`src/rtl/adder_pipe.sv`:
```
// Pipelined adder/subtractor. Each stage resolves one SEG-bit slice of the result.
// The operand bits that are still unused travel alongside in skew registers.
module adder_pipe #(
  parameter int WIDTH  = 16,
  parameter int STAGES = 2
) (
  input  logic             clock,
  input  logic             reset,
  input  logic             in_valid,
  output logic             in_ready,
  input  logic [WIDTH-1:0] in_a,
  input  logic [WIDTH-1:0] in_b,
  input  logic             in_sub,
  output logic             out_valid,
  input  logic             out_ready,
  output logic [WIDTH:0]   out_sum
);
  localparam int SEG = WIDTH / STAGES;

  logic adv;

  // Global stall: the whole pipe advances together, only when the output slot frees up.
  assign adv      = ~out_valid | out_ready;
  assign in_ready = adv;

  for (genvar gi = 0; gi < STAGES; gi++) begin : g_stage
    localparam int IW = WIDTH - gi * SEG;  // operand bits still to be summed
    localparam int LO = (gi + 1) * SEG;    // result bits resolved after this stage

    logic [IW-1:0]  a_in;
    logic [IW-1:0]  b_in;
    logic           v_in;
    logic           c_in;
    logic           s_in;
    logic [SEG:0]   seg_res;
    logic [LO-1:0]  sum_new;
    logic [LO-1:0]  sum_d;
    logic [LO-1:0]  sum_q;
    logic           v_d;
    logic           v_q;
    logic           c_d;
    logic           c_q;
    logic           s_d;
    logic           s_q;

    if (gi == 0) begin : g_src
      // Subtraction is A + ~B + 1: the +1 enters as the carry-in of the first slice.
      assign a_in    = in_a;
      assign b_in    = in_sub ? ~in_b : in_b;
      assign v_in    = in_valid;
      assign c_in    = in_sub;
      assign s_in    = in_sub;
      assign sum_new = seg_res[SEG-1:0];
    end else begin : g_src
      assign a_in    = g_stage[gi-1].g_skew.a_q;
      assign b_in    = g_stage[gi-1].g_skew.b_q;
      assign v_in    = g_stage[gi-1].v_q;
      assign c_in    = g_stage[gi-1].c_q;
      assign s_in    = g_stage[gi-1].s_q;
      assign sum_new = {seg_res[SEG-1:0], g_stage[gi-1].sum_q};
    end

    assign seg_res = {1'b0, a_in[SEG-1:0]} + {1'b0, b_in[SEG-1:0]} + {{SEG{1'b0}}, c_in};

    always_comb begin
      v_d   = v_q;
      c_d   = c_q;
      s_d   = s_q;
      sum_d = sum_q;
      if (adv) begin
        v_d   = v_in;
        c_d   = seg_res[SEG];
        s_d   = s_in;
        sum_d = sum_new;
      end
    end

    always_ff @(posedge clock or posedge reset) begin
      if (reset) begin
        v_q   <= 1'b0;
        c_q   <= 1'b0;
        s_q   <= 1'b0;
        sum_q <= '0;
      end else begin
        v_q   <= v_d;
        c_q   <= c_d;
        s_q   <= s_d;
        sum_q <= sum_d;
      end
    end

    if (LO < WIDTH) begin : g_skew
      logic [WIDTH-LO-1:0] a_d;
      logic [WIDTH-LO-1:0] a_q;
      logic [WIDTH-LO-1:0] b_d;
      logic [WIDTH-LO-1:0] b_q;

      always_comb begin
        a_d = a_q;
        b_d = b_q;
        if (adv) begin
          a_d = a_in[IW-1:SEG];
          b_d = b_in[IW-1:SEG];
        end
      end

      always_ff @(posedge clock or posedge reset) begin
        if (reset) begin
          a_q <= '0;
          b_q <= '0;
        end else begin
          a_q <= a_d;
          b_q <= b_d;
        end
      end
    end
  end

  // For subtraction the top bit is the inverted carry, giving a WIDTH+1 two's-complement value.
  assign out_valid = g_stage[STAGES-1].v_q;
  assign out_sum   = {g_stage[STAGES-1].c_q ^ g_stage[STAGES-1].s_q, g_stage[STAGES-1].sum_q};

endmodule

```
`config.mk`:
```
export PLATFORM = asap7
export DESIGN_NAME = adder_pipe
export DESIGN_NICKNAME = d
export VERILOG_FILES = /design/src/rtl/adder_pipe.sv
export SDC_FILE = /design/constraint.sdc
export NUM_CORES = 1
export LEC_CHECK = 0
export ABC_AREA = 1
export BUFFER_PORTS_ARGS = -buffer_cell BUFx2_ASAP7_75t_R
export CORE_MARGIN = 1
export CORE_UTILIZATION = 41
export CORNER = BC
export DETAILED_ROUTE_END_ITERATION = 16
export PLACE_DENSITY = 0.74
export SYNTH_ARGS = -nofsm -noshare
export SYNTH_HDL_FRONTEND = slang
export SYNTH_SLANG_ARGS = --single-unit
```
`constraint.sdc`:
```
# times in ps, capacitances in fF
create_clock -name clock -period 230 [get_ports clock]
set_input_delay 23 -clock clock [delete_from_list [all_inputs] [get_ports clock]]
set_output_delay 23 -clock clock [all_outputs]
set_load 5 [all_outputs]
```
==> results.yml, run 1 <==
clock_network:
  h_tree_lvls: 2
  worst_skew_pair.late_latency_ps: 41
  post_cts_resize_count: 0
  cts.root.buffer_cell: "BUFx2_ASAP7_75t_R"
  clock-sinks: 46
  cts_tree: "done"
  clk_pin_slew_ps: 31
  cts_post_setup_buffers_inserted: 0
  ctsLongestPathBuffers: 2
  cts_buf_count: 5
setup_path:
  cp_num_buf_inv: 3
  critPathArrivalTime_ps: 234
  worst_path_most_repeated_cell: "INVx1_ASAP7_75t_R"
  worst_setup_path_start_kind: "register"
  critPathMaxStageDelay_ps: 49
  crit_path_cell_trace: "INVx1, FAx1, INVx1, FAx1, INVx1, AND3x1, OAI21x1, OR2x2, AOI22x1"
  worstPathMaxFanout: 3
  cp.required_ps: 258
  criticalPathCategory: "reg2reg"
  setup.worst_path.end_class: "register"
  crit_slowest_cell: "DFFASRHQNx1_ASAP7_75t_R"
  cpLargestDelayFamily: "flip-flops"
placement:
  dpl.hpwl_um: 590
  area_of_placed_instances_sq_um: 51.4
  io_buffer_count: 55
  gpl.final_weighted_congestion: 0.527
  numPlacedInstances: 488
global_routing:
  grt_pass1_vias: 2963
  groute.layer.m3.usage_pct: 13.3
  grt.busiest_layer: "M2"
  track_usage_pct: 6.44
  maximum_number_of_pins_on_one_net_before_global_route_repair: 42
  grt_pass1_wl_um: 1280
  grt.m4_usage_pct: 2.02
  globalRouteOverflowTotal: 0
  grt.m2_usage_pct: 13.4
routing:
  detail_route.iter0.violations: 47
  length_of_routed_wiring_on_m2_um: 269
  totalWireLength_um: 736
  via_count: 2910
  post_drt_via_cell_ratio: 5.71
  first_pass_iters: 3
  drcViolationCount: 0
  route.detailed.wl_per_inst_um: 1.44
  m3_wire_length_um: 371
  wl_m4_um: 58
  ant_nets: 0
pwr:
  report.power.total_w: 0.00119
  power_density_nw_per_um2: 22400
  vdd_ir_drop_max_v: 0.00625
  power_leakage_nw: 26.8
timing:
  setup_viol_count_final: 0
  slew_viol_final: 0
  finalCritPeriodShare_pct: 89.8
  finalSetupTns_ps: 0
  grt_setup_unrepaired: "no"
  relSlewSlack_pct: 72.4
  max_freq_mhz: 4840
  fin_skew_ps: 3.69
  finalCriticalPeriod_ps: 207
  holdWs_ps: 3.00
  worst-slew-pin-transition_ps: 88.5
  finalHoldViolCount: 0
finish:
  num_antenna_cells: 0
  seqCellArea_sq_um: 17.4
  layout-drive-gt1-share_pct: 33.9
  fin_area_sq_um: 53.3
  post_layout_nonfiller_instances: 510
  fill_cells: 569
  final_nets: 475
  syn_to_final_growth_pct: 22.4
  multiInputGateArea_sq_um: 23.0
logic_synthesis:
  synth-seq-area-share_pct: 40.1
  synthMostInstantiatedCell: "INVx1_ASAP7_75t_R"
  mappedNetlistArea_sq_um: 43.5
  fraction_of_synthesized_cell_area_taken_by_the_top_area_cell_type_pct: 40.1
  synth_commonest_cells: "INVx1_ASAP7_75t_R (47), DFFASRHQNx1_ASAP7_75t_R (46), AO21x1_ASAP7_75t_R (42)"
  synth-seq-cells: 46
  synth_top_cells_by_area: "DFFASRHQNx1_ASAP7_75t_R (40%), AO21x1_ASAP7_75t_R (8.4%), NOR2x1_ASAP7_75t_R (8.2%)"
  most_area_hungry_cell_type_in_the_yosys_netlist: "DFFASRHQNx1_ASAP7_75t_R"
  yosys_most_used_dff: "DFFASRHQNx1_ASAP7_75t_R"
  synthCells: 318
  synth_area_per_cell_sq_um: 0.137
  async_reset_ff_share_pct: 100
  yosys_warnings: 1
  ys_types: 33
die:
  die_h_um: 12.3
  placeableCoreArea_sq_um: 102
  core.rowCount: 37
  io_pins: 56
  starting_density_pct: 42.5
  die-area_sq_um: 151
  fp.dieW_um: 12.3
job:
  max_cap_violations: 0
run_status:
  run_status: "completed"
worst_hold_path:
  min_path_type: "in2reg"
-- where the power goes --
part	total [W]	internal, W	switching (W)
clock	0.000179	0.0000841	0.0000954
combinational	0.000586	0.000260	0.000326
sequential	0.000426	0.000377	0.0000491
total	0.00119	0.000721	0.000470
-- cell type report --
type / instances / share of cell area (%)
Clock buffer: 8 / 1.59
Inverter: 48 / 3.97
Multi-Input combinational cell: 212 / 43.2
Sequential cell: 46 / 32.7
Tap cell: 74 / 4.05
Tie cell: 46 / 3.78
Timing Repair Buffer: 76 / 10.7
-- cells by family (layout without fill, tap and decap cells) --
group                      after synthesis  count (layout)  share of synthesized area (%)
and+or+nand+nor                         96              96                           20.2
AOI/OAI and AO/OA                       78              78                           18.3
buffers and inverters                   59             132                           7.00
DFF                                     46              46                           40.1
xor gates and xnor gates                34              34                           12.7
adders and majority gates                4               4                           1.71
other                                    1              46                          0.100
-- routing by layer --
layer  up-vias  part of all wire, %
M4          34                  7.9
M6           0                    0
M3         132                   50
M1        1160                    -
M7           -                    0
M5           0                  4.9
M2        1584                   37
-- timing repair --
| item | in CTS | in global routing |
|---|---|---|
| endpoints found under the hold margin | 16 | 4 |
| hold buffers | 10 | 4 |
| setup endpoints to repair | 0 | 0 |
-- cells in the final DEF, fill, tap and decap left out, types with 3 or more instances in the layout --
cell type and n:
AND2x2_ASAP7_75t_R 19, AO21x1_ASAP7_75t_R 42, AOI21x1_ASAP7_75t_R 13, BUFx2_ASAP7_75t_R 75, BUFx3_ASAP7_75t_R 6, DFFASRHQNx1_ASAP7_75t_R 46
FAx1_ASAP7_75t_R 3, INVx1_ASAP7_75t_R 47, NAND2x1_ASAP7_75t_R 25, NOR2x1_ASAP7_75t_R 41, OA21x2_ASAP7_75t_R 4, OAI21x1_ASAP7_75t_R 10
TIEHIx1_ASAP7_75t_R 46, XNOR2x2_ASAP7_75t_R 8, XOR2x1_ASAP7_75t_R 3, XOR2x2_ASAP7_75t_R 22
-- state kept, by name (all words and copies together) (netlist names) --
signal              flops
g_stage.s_q             2
out_valid               1
g_stage.v_q             1
g_stage.g_skew.b_q      8
g_stage.g_skew.a_q      8
g_stage.c_q             2
g_stage.sum_q          24
-- worst register-to-register path: stages, from the launching register on --
cell	delay [ps]
DFFASRHQNx1_ASAP7_75t_R	49
INVx1_ASAP7_75t_R	14
FAx1_ASAP7_75t_R	14
INVx1_ASAP7_75t_R	17
FAx1_ASAP7_75t_R	24
INVx1_ASAP7_75t_R	15
AND3x1_ASAP7_75t_R	23
OAI21x1_ASAP7_75t_R	10
OR2x2_ASAP7_75t_R	19
AOI22x1_ASAP7_75t_R	10
-- worst paths after layout --
kind	startpoint	end	slack (ps)	depth (start not counted)
hold reg to reg	g_stage[1].sum_q[15]$_DFFE_PP0P_	g_stage[1].sum_q[15]$_DFFE_PP0P_	39	1
min in group asynchronous	reset	g_stage[0].g_skew.a_q[7]$_DFFE_PP0P_	10	4
max in group asynchronous	reset	g_stage[0].sum_q[0]$_DFFE_PP0P_	192	4
setup reg to reg	g_stage[0].c_q$_DFFE_PP0P_	g_stage[1].c_q$_DFFE_PP0P_	23	9
hold / removal	in_a[14]	g_stage[0].g_skew.a_q[6]$_DFFE_PP0P_	3	3
setup / recovery	g_stage[0].c_q$_DFFE_PP0P_	g_stage[1].c_q$_DFFE_PP0P_	23	9
-- through the flow --
stage | worst slack [ps] | utilization (%)
floorplan | 35.3 | -
global placement | 29.9 | 50.2
detailed placement | 27.7 | 50.2
CTS | 23.1 | 51.7
global route | 14.2 | 52.0
finish | 23.4 | 52.0
No activity file was read; power rests on OpenSTA's default activity.
==> run 2, diff against run 1 <==
BUFFER_PORTS_ARGS = -buffer_cell BUFx3_ASAP7_75t_R   (was -buffer_cell BUFx2_ASAP7_75t_R)
==> results.yml, run 2 (synthesized netlist as in run 1, its figures left out) <==
global_routing:
  grt_pass1_wl_um: 1260
  track_usage_pct: 6.39
  grt_pass1_vias: 2907
  maximum_number_of_pins_on_one_net_before_global_route_repair: 47
  globalRouteOverflowTotal: 0
finish:
  mostFrequentLayoutCell: "BUFx3_ASAP7_75t_R"
  final_cell_mix: "BUFx3_ASAP7_75t_R (59), INVx1_ASAP7_75t_R (47), DFFASRHQNx1_ASAP7_75t_R (46), TIEHIx1_ASAP7_75t_R (46), AO21x1_ASAP7_75t_R (42)"
  final_nets: 477
  top_regs: "g_stage.sum_q (24), g_stage.g_skew.a_q (8), g_stage.g_skew.b_q (8)"
  fill_cells: 563
  seqCellArea_sq_um: 17.4
  layout-drive-gt1-share_pct: 34.2
  syn_to_final_growth_pct: 24.6
  registers.top_by_ff_count: "g_stage.sum_q"
  multiInputGateArea_sq_um: 23.0
  largest_register_ff_count: 24
  num_antenna_cells: 0
timing:
  grt_setup_unrepaired: "no"
  finalCritPeriodShare_pct: 93.4
  finalSetupTns_ps: 0
  slew_viol_final: 0
  setup_viol_count_final: 0
  max_freq_mhz: 4660
  relSlewSlack_pct: 64.8
  holdWs_ps: 3.08
  finalCriticalPeriod_ps: 215
  finalHoldViolCount: 0
  worst-slew-pin-transition_ps: 113
  fin_skew_ps: 4.01
clock_network:
  clock-sinks: 46
  cts_post_setup_buffers_inserted: 0
  h_tree_lvls: 2
  clk_pin_slew_ps: 32
  cts.root.buffer_cell: "BUFx2_ASAP7_75t_R"
  worst_skew_pair.late_latency_ps: 42
  cts_buf_count: 5
  cts_tree: "done"
  ctsLongestPathBuffers: 2
setup_path:
  critPathArrivalTime_ps: 192
  setup.worst_path.end_class: "output port"
  r2r_end: "g_stage[1].c_q$_DFFE_PP0P_"
  r2r.worst_path.cells: 9
  worstPathMaxFanout: 32
  cp.required_ps: 207
  worst_setup_path_start_kind: "register"
  setup.reg_to_reg.worst_slack_ps: 19
  rr_startpoint: "g_stage[0].c_q$_DFFE_PP0P_"
  criticalPathCategory: "reg2out"
die:
  die_h_um: 12.3
  starting_density_pct: 42.5
  die-area_sq_um: 151
  placeableCoreArea_sq_um: 102
  core.rowCount: 37
  fp.dieW_um: 12.3
  io_pins: 56
routing:
  ant_nets: 0
  post_drt_via_cell_ratio: 5.58
  first_pass_iters: 3
  drcViolationCount: 0
  via_count: 2857
  route.detailed.wl_per_inst_um: 1.41
  totalWireLength_um: 722
  detail_route.iter0.violations: 52
worst_hold_path:
  min-delay-start: "out_ready"
  min_path_cells: 4
  hold-path-endpoint: "out_valid$_DFFE_PP0P_"
  min_path_type: "in2reg"
placement:
  io_buffer_count: 55
  gpl.final_weighted_congestion: 0.518
  dpl.hpwl_um: 566
pwr:
  vdd_ir_drop_max_v: 0.00573
  power_leakage_nw: 28.1
  power_density_nw_per_um2: 22600
job:
  max_cap_violations: 0
run_status:
  run_status: "completed"
==> run 2: cell types whose count changed in the layout (fill, tap and decap cells not counted) <==
cell                delta
BUFx8_ASAP7_75t_R      -1
BUFx2_ASAP7_75t_R     -52
INVx3_ASAP7_75t_R      +1
BUFx3_ASAP7_75t_R     +53
BUFx12_ASAP7_75t_R     +1
==> run 2: cell type report <==
class / instances / area share [%]
well taps: 74 / 3.98
clock buffers: 7 / 1.53
clock inverters: 1 / 0.134
inverters: 48 / 3.90
tie cells: 46 / 3.71
flip-flops and latches: 46 / 32.1
repair buffers: 78 / 12.2
multi-input cells: 212 / 42.4
==> run 2: worst max path at each step <==
stage	start	to	slack (ps)
after floorplan	g_stage[0].c_q$_DFFE_PP0P_	g_stage[1].c_q$_DFFE_PP0P_	35
after global placement	g_stage[0].c_q$_DFFE_PP0P_	g_stage[1].c_q$_DFFE_PP0P_	30
after detailed placement	g_stage[0].c_q$_DFFE_PP0P_	g_stage[1].c_q$_DFFE_PP0P_	26
after CTS	g_stage[0].c_q$_DFFE_PP0P_	g_stage[1].c_q$_DFFE_PP0P_	20
after global routing	out_valid$_DFFE_PP0P_	in_ready	9
final	out_valid$_DFFE_PP0P_	in_ready	15
==> run 2: critical path, stage by stage (launching register included) <==
cell and delay, ps:
DFFASRHQNx1_ASAP7_75t_R 50, NOR2x1_ASAP7_75t_R 14, INVx1_ASAP7_75t_R 20, BUFx6f_ASAP7_75t_R 26
BUFx3_ASAP7_75t_R 25
==> run 2: power breakdown <==
part	internal, W	switching (W)	leakage, nW	total, W
registers	0.000377	0.0000495	5.40	0.000427
logic	0.000282	0.000327	22.0	0.000609
clock network	0.0000913	0.000100	0.723	0.000192
total	0.000751	0.000477	28.1	0.00123
==> run 2: metal layers <==
| layer | wire (um) | up-vias | GRT usage, % | part of all wire (%) |
|---|---|---|---|---|
| M7 | 0 | - | 0 | 0 |
| M6 | 0 | 0 | 0 | 0 |
| M5 | 38 | 0 | 2.58 | 5.3 |
| M4 | 52 | 36 | 1.99 | 7.2 |
| M3 | 362 | 118 | 13.3 | 50 |
| M2 | 268 | 1539 | 13.3 | 37 |
| M1 | - | 1164 | - | - |
==> run 2: stage by stage <==
| step | instance area [sq um] | worst slack (ps) | total power [W] | util (%) | instances |
|---|---|---|---|---|---|
| detailed placement | 52.0 | 26.3 | 0.00104 | 50.8 | 486 |
| floorplan | 45.5 | 35.3 | 0.000911 | - | 363 |
| CTS | 53.6 | 20.2 | 0.00123 | 52.3 | 503 |
| finish | 54.3 | 15.3 | 0.00123 | 52.9 | 512 |
| global route | 54.3 | 8.57 | 0.00127 | 52.9 | 512 |
| global placement | 52.0 | 29.6 | 0.00104 | 50.8 | 486 |
==> run 2: repair_timing <==
action	in CTS	in global routing
endpoints found under the setup margin	0	0
endpoints found under the hold margin	9	9
gates resized for setup	0	0
hold buffers	9	9
==> run 3, diff against run 2 <==
ABC_AREA = default   (was 1)
==> results.yml, run 3 <==
run_status:
  run_status: "complete, but fails checks"
  violations: "negative setup slack"
logic_synthesis:
  synthCells: 307
  ys_types: 28
  synth_top_cells_by_area: "DFFASRHQNx1_ASAP7_75t_R (40%), XOR2x2_ASAP7_75t_R (9.2%), AO21x1_ASAP7_75t_R (7.0%)"
  most_area_hungry_cell_type_in_the_yosys_netlist: "DFFASRHQNx1_ASAP7_75t_R"
  yosys_warnings: 1
  async_reset_ff_share_pct: 100
  synth-seq-area-share_pct: 40.1
  mappedNetlistArea_sq_um: 43.5
  fraction_of_synthesized_cell_area_taken_by_the_top_area_cell_type_pct: 40.1
  synth_area_per_cell_sq_um: 0.142
  synth_commonest_cells: "DFFASRHQNx1_ASAP7_75t_R (46), INVx1_ASAP7_75t_R (39), AO21x1_ASAP7_75t_R (35)"
  synth-seq-cells: 46
  synthMostInstantiatedCell: "DFFASRHQNx1_ASAP7_75t_R"
  yosys_most_used_dff: "DFFASRHQNx1_ASAP7_75t_R"
global_routing:
  grt_pass1_vias: 2894
  globalRouteOverflowTotal: 0
  maximum_number_of_pins_on_one_net_before_global_route_repair: 45
  track_usage_pct: 6.23
  grt_pass1_wl_um: 1250
pwr:
  seq_power_share_pct: 36.6
  p_sw_share_pct: 36.8
  power_leakage_nw: 29.6
  power_frac_comb_pct: 52.0
  power.internal_w: 0.000761
  power_density_nw_per_um2: 22200
  net-switching-power_w: 0.000443
  vdd_ir_drop_max_v: 0.00768
  p_clk_share_pct: 11.4
finish:
  layout-drive-gt1-share_pct: 45.9
  seqCellArea_sq_um: 17.4
  num_antenna_cells: 0
  largest_register_ff_count: 24
  fin_area_sq_um: 54.2
  top_regs: "g_stage.sum_q (24), g_stage.g_skew.a_q (8), g_stage.g_skew.b_q (8)"
  syn_to_final_growth_pct: 24.5
  final_nets: 464
  registers.top_by_ff_count: "g_stage.sum_q"
  multiInputGateArea_sq_um: 23.2
  mostFrequentLayoutCell: "BUFx3_ASAP7_75t_R"
  fill_cells: 563
  final_cell_mix: "BUFx3_ASAP7_75t_R (68), DFFASRHQNx1_ASAP7_75t_R (46), TIEHIx1_ASAP7_75t_R (46), AO21x1_ASAP7_75t_R (35), INVx1_ASAP7_75t_R (35)"
routing:
  first_pass_iters: 4
  detail_route.iter0.violations: 49
  route.detailed.wl_per_inst_um: 1.48
  post_drt_via_cell_ratio: 5.81
  drcViolationCount: 0
  totalWireLength_um: 739
  ant_nets: 0
  via_count: 2900
worst_hold_path:
  min_path_type: "in2reg"
  min_path_cells: 3
clock_network:
  cts.root.buffer_cell: "BUFx2_ASAP7_75t_R"
  h_tree_lvls: 2
  cts_tree: "done"
  cts_buf_count: 5
  worst_skew_pair.late_latency_ps: 40
  ctsLongestPathBuffers: 2
  clk_pin_slew_ps: 30
  clock-sinks: 46
setup_path:
  critPathArrivalTime_ps: 272
  worst_path_most_repeated_cell: "MAJx2_ASAP7_75t_R"
  critPathMaxStageDelay_ps: 46
  worst_setup_path_start_kind: "register"
  crit_slowest_cell: "DFFASRHQNx1_ASAP7_75t_R"
  setup.worst_path.end_class: "register"
  crit_path_cell_trace: "INVx2, FAx1, INVx1, FAx1, MAJx2, MAJx2, MAJx2, MAJx2, XNOR2x2, AO21x1"
  r2r.worst_path.cells: 10
  worstPathMaxFanout: 2
  cp.required_ps: 258
  criticalPathCategory: "reg2reg"
die:
  placeableCoreArea_sq_um: 102
  starting_density_pct: 42.4
  core.rowCount: 37
  fp.dieW_um: 12.3
  io_pins: 56
  die-area_sq_um: 151
  die_h_um: 12.3
timing:
  worst-slew-pin-transition_ps: 127
  setup_viol_count_final: 4
  finalCriticalPeriod_ps: 244
  max_freq_mhz: 4100
  relSlewSlack_pct: 60.4
  fin_skew_ps: 4.20
  slew_viol_final: 0
  finalCritPeriodShare_pct: 106
  finalHoldViolCount: 0
  grt_setup_unrepaired: "yes"
  setup_ws_ps: -14.2
  holdWs_ps: 2.63
job:
  max_cap_violations: 0
placement:
  gpl.final_weighted_congestion: 0.502
  dpl.hpwl_um: 579
  area_of_placed_instances_sq_um: 52.6
  io_buffer_count: 55
## run 3: logic make-up (layout without fill, tap and decap cells)
kind of cell,after synthesis,after routing,share of synthesized area (%)
simple gates,72,72,14.7
compound gates,80,80,19.1
buf+inv,54,127,6.60
xor+xnor,39,39,14.4
flops,46,46,40.1
other cells,1,46,0.101
fa+ha+maj,15,15,5.03
## run 3: through the flow
stage	total power, W	setup slack [ps]	utilization [%]	cells	TNS [ps]
6_report	0.00120	-14.2	52.8	499	-44.2
5_1_grt	0.00125	-22.3	52.8	499	-72.5
4_1_cts	0.00121	-15.5	52.7	498	-48.5
3_5_place_dp	0.00107	-11.4	51.4	479	-33.0
3_3_place_gp	0.00106	-7.41	51.4	479	-21.4
2_1_floorplan	0.000921	-9.16	-	352	-23.2
## run 3: worst paths after layout
kind,start,to,slack [ps]
worst max-delay path,g_stage[0].c_q$_DFFE_PP0P_,g_stage[1].sum_q[14]$_DFFE_PP0P_,-14
worst min-delay path,in_a[10],g_stage[0].g_skew.a_q[2]$_DFFE_PP0P_,3
worst max register to register,g_stage[0].c_q$_DFFE_PP0P_,g_stage[1].sum_q[14]$_DFFE_PP0P_,-14
worst min register to register,g_stage[0].v_q$_DFFE_PP0P_,out_valid$_DFFE_PP0P_,38
max in group asynchronous,reset,g_stage[1].sum_q[10]$_DFFE_PP0P_,157
min in group asynchronous,reset,g_stage[1].sum_q[6]$_DFFE_PP0P_,5
## run 3: area by class of cell
class | instances | area share [%]
multi-input combinational | 206 | 42.8
sequential | 46 | 32.2
timing repair buffer | 80 | 13.0
tap | 74 | 3.98
tie | 46 | 3.72
inverter | 39 | 3.26
clock buffer | 7 | 0.942
clock inverter | 1 | 0.135
## run 3: repair_timing
item	4_1_cts	5_1_grt
gates resized for setup	0	1
setup endpoints to repair	4	4
endpoints found under the hold margin	9	0
setup buffers	2	1
gates cloned	0	0
hold buffers	9	0
pin swaps	2	3
## run 3: power by group through the flow
stage / clock (W) / combinational, W / sequential [W]
after floorplan: 0 / 0.000477 / 0.000444
after global placement: 0 / 0.000612 / 0.000449
after detailed placement: 0 / 0.000617 / 0.000450
after CTS: 0.000139 / 0.000627 / 0.000441
after global routing: 0.000147 / 0.000653 / 0.000447
final: 0.000137 / 0.000626 / 0.000441
## run 3: critical path: cells and delay by family (launching register included)
kind,cells,cell delay (ps)
xor gates and xnor gates,1,21
adders and majority gates,6,126
DFF,1,46
AOI/OAI and AO/OA,1,13
buffers and inverters,2,24
## run 3: routing by layer
layer | routed length, um | global-route usage (%) | vias up
M1 | - | - | 1170
M2 | 287 | 13.4 | 1560
M3 | 357 | 12.9 | 136
M4 | 56 | 1.70 | 34
M5 | 38 | 2.39 | 0
M6 | 0 | 0 | 0
M7 | 0 | 0 | -
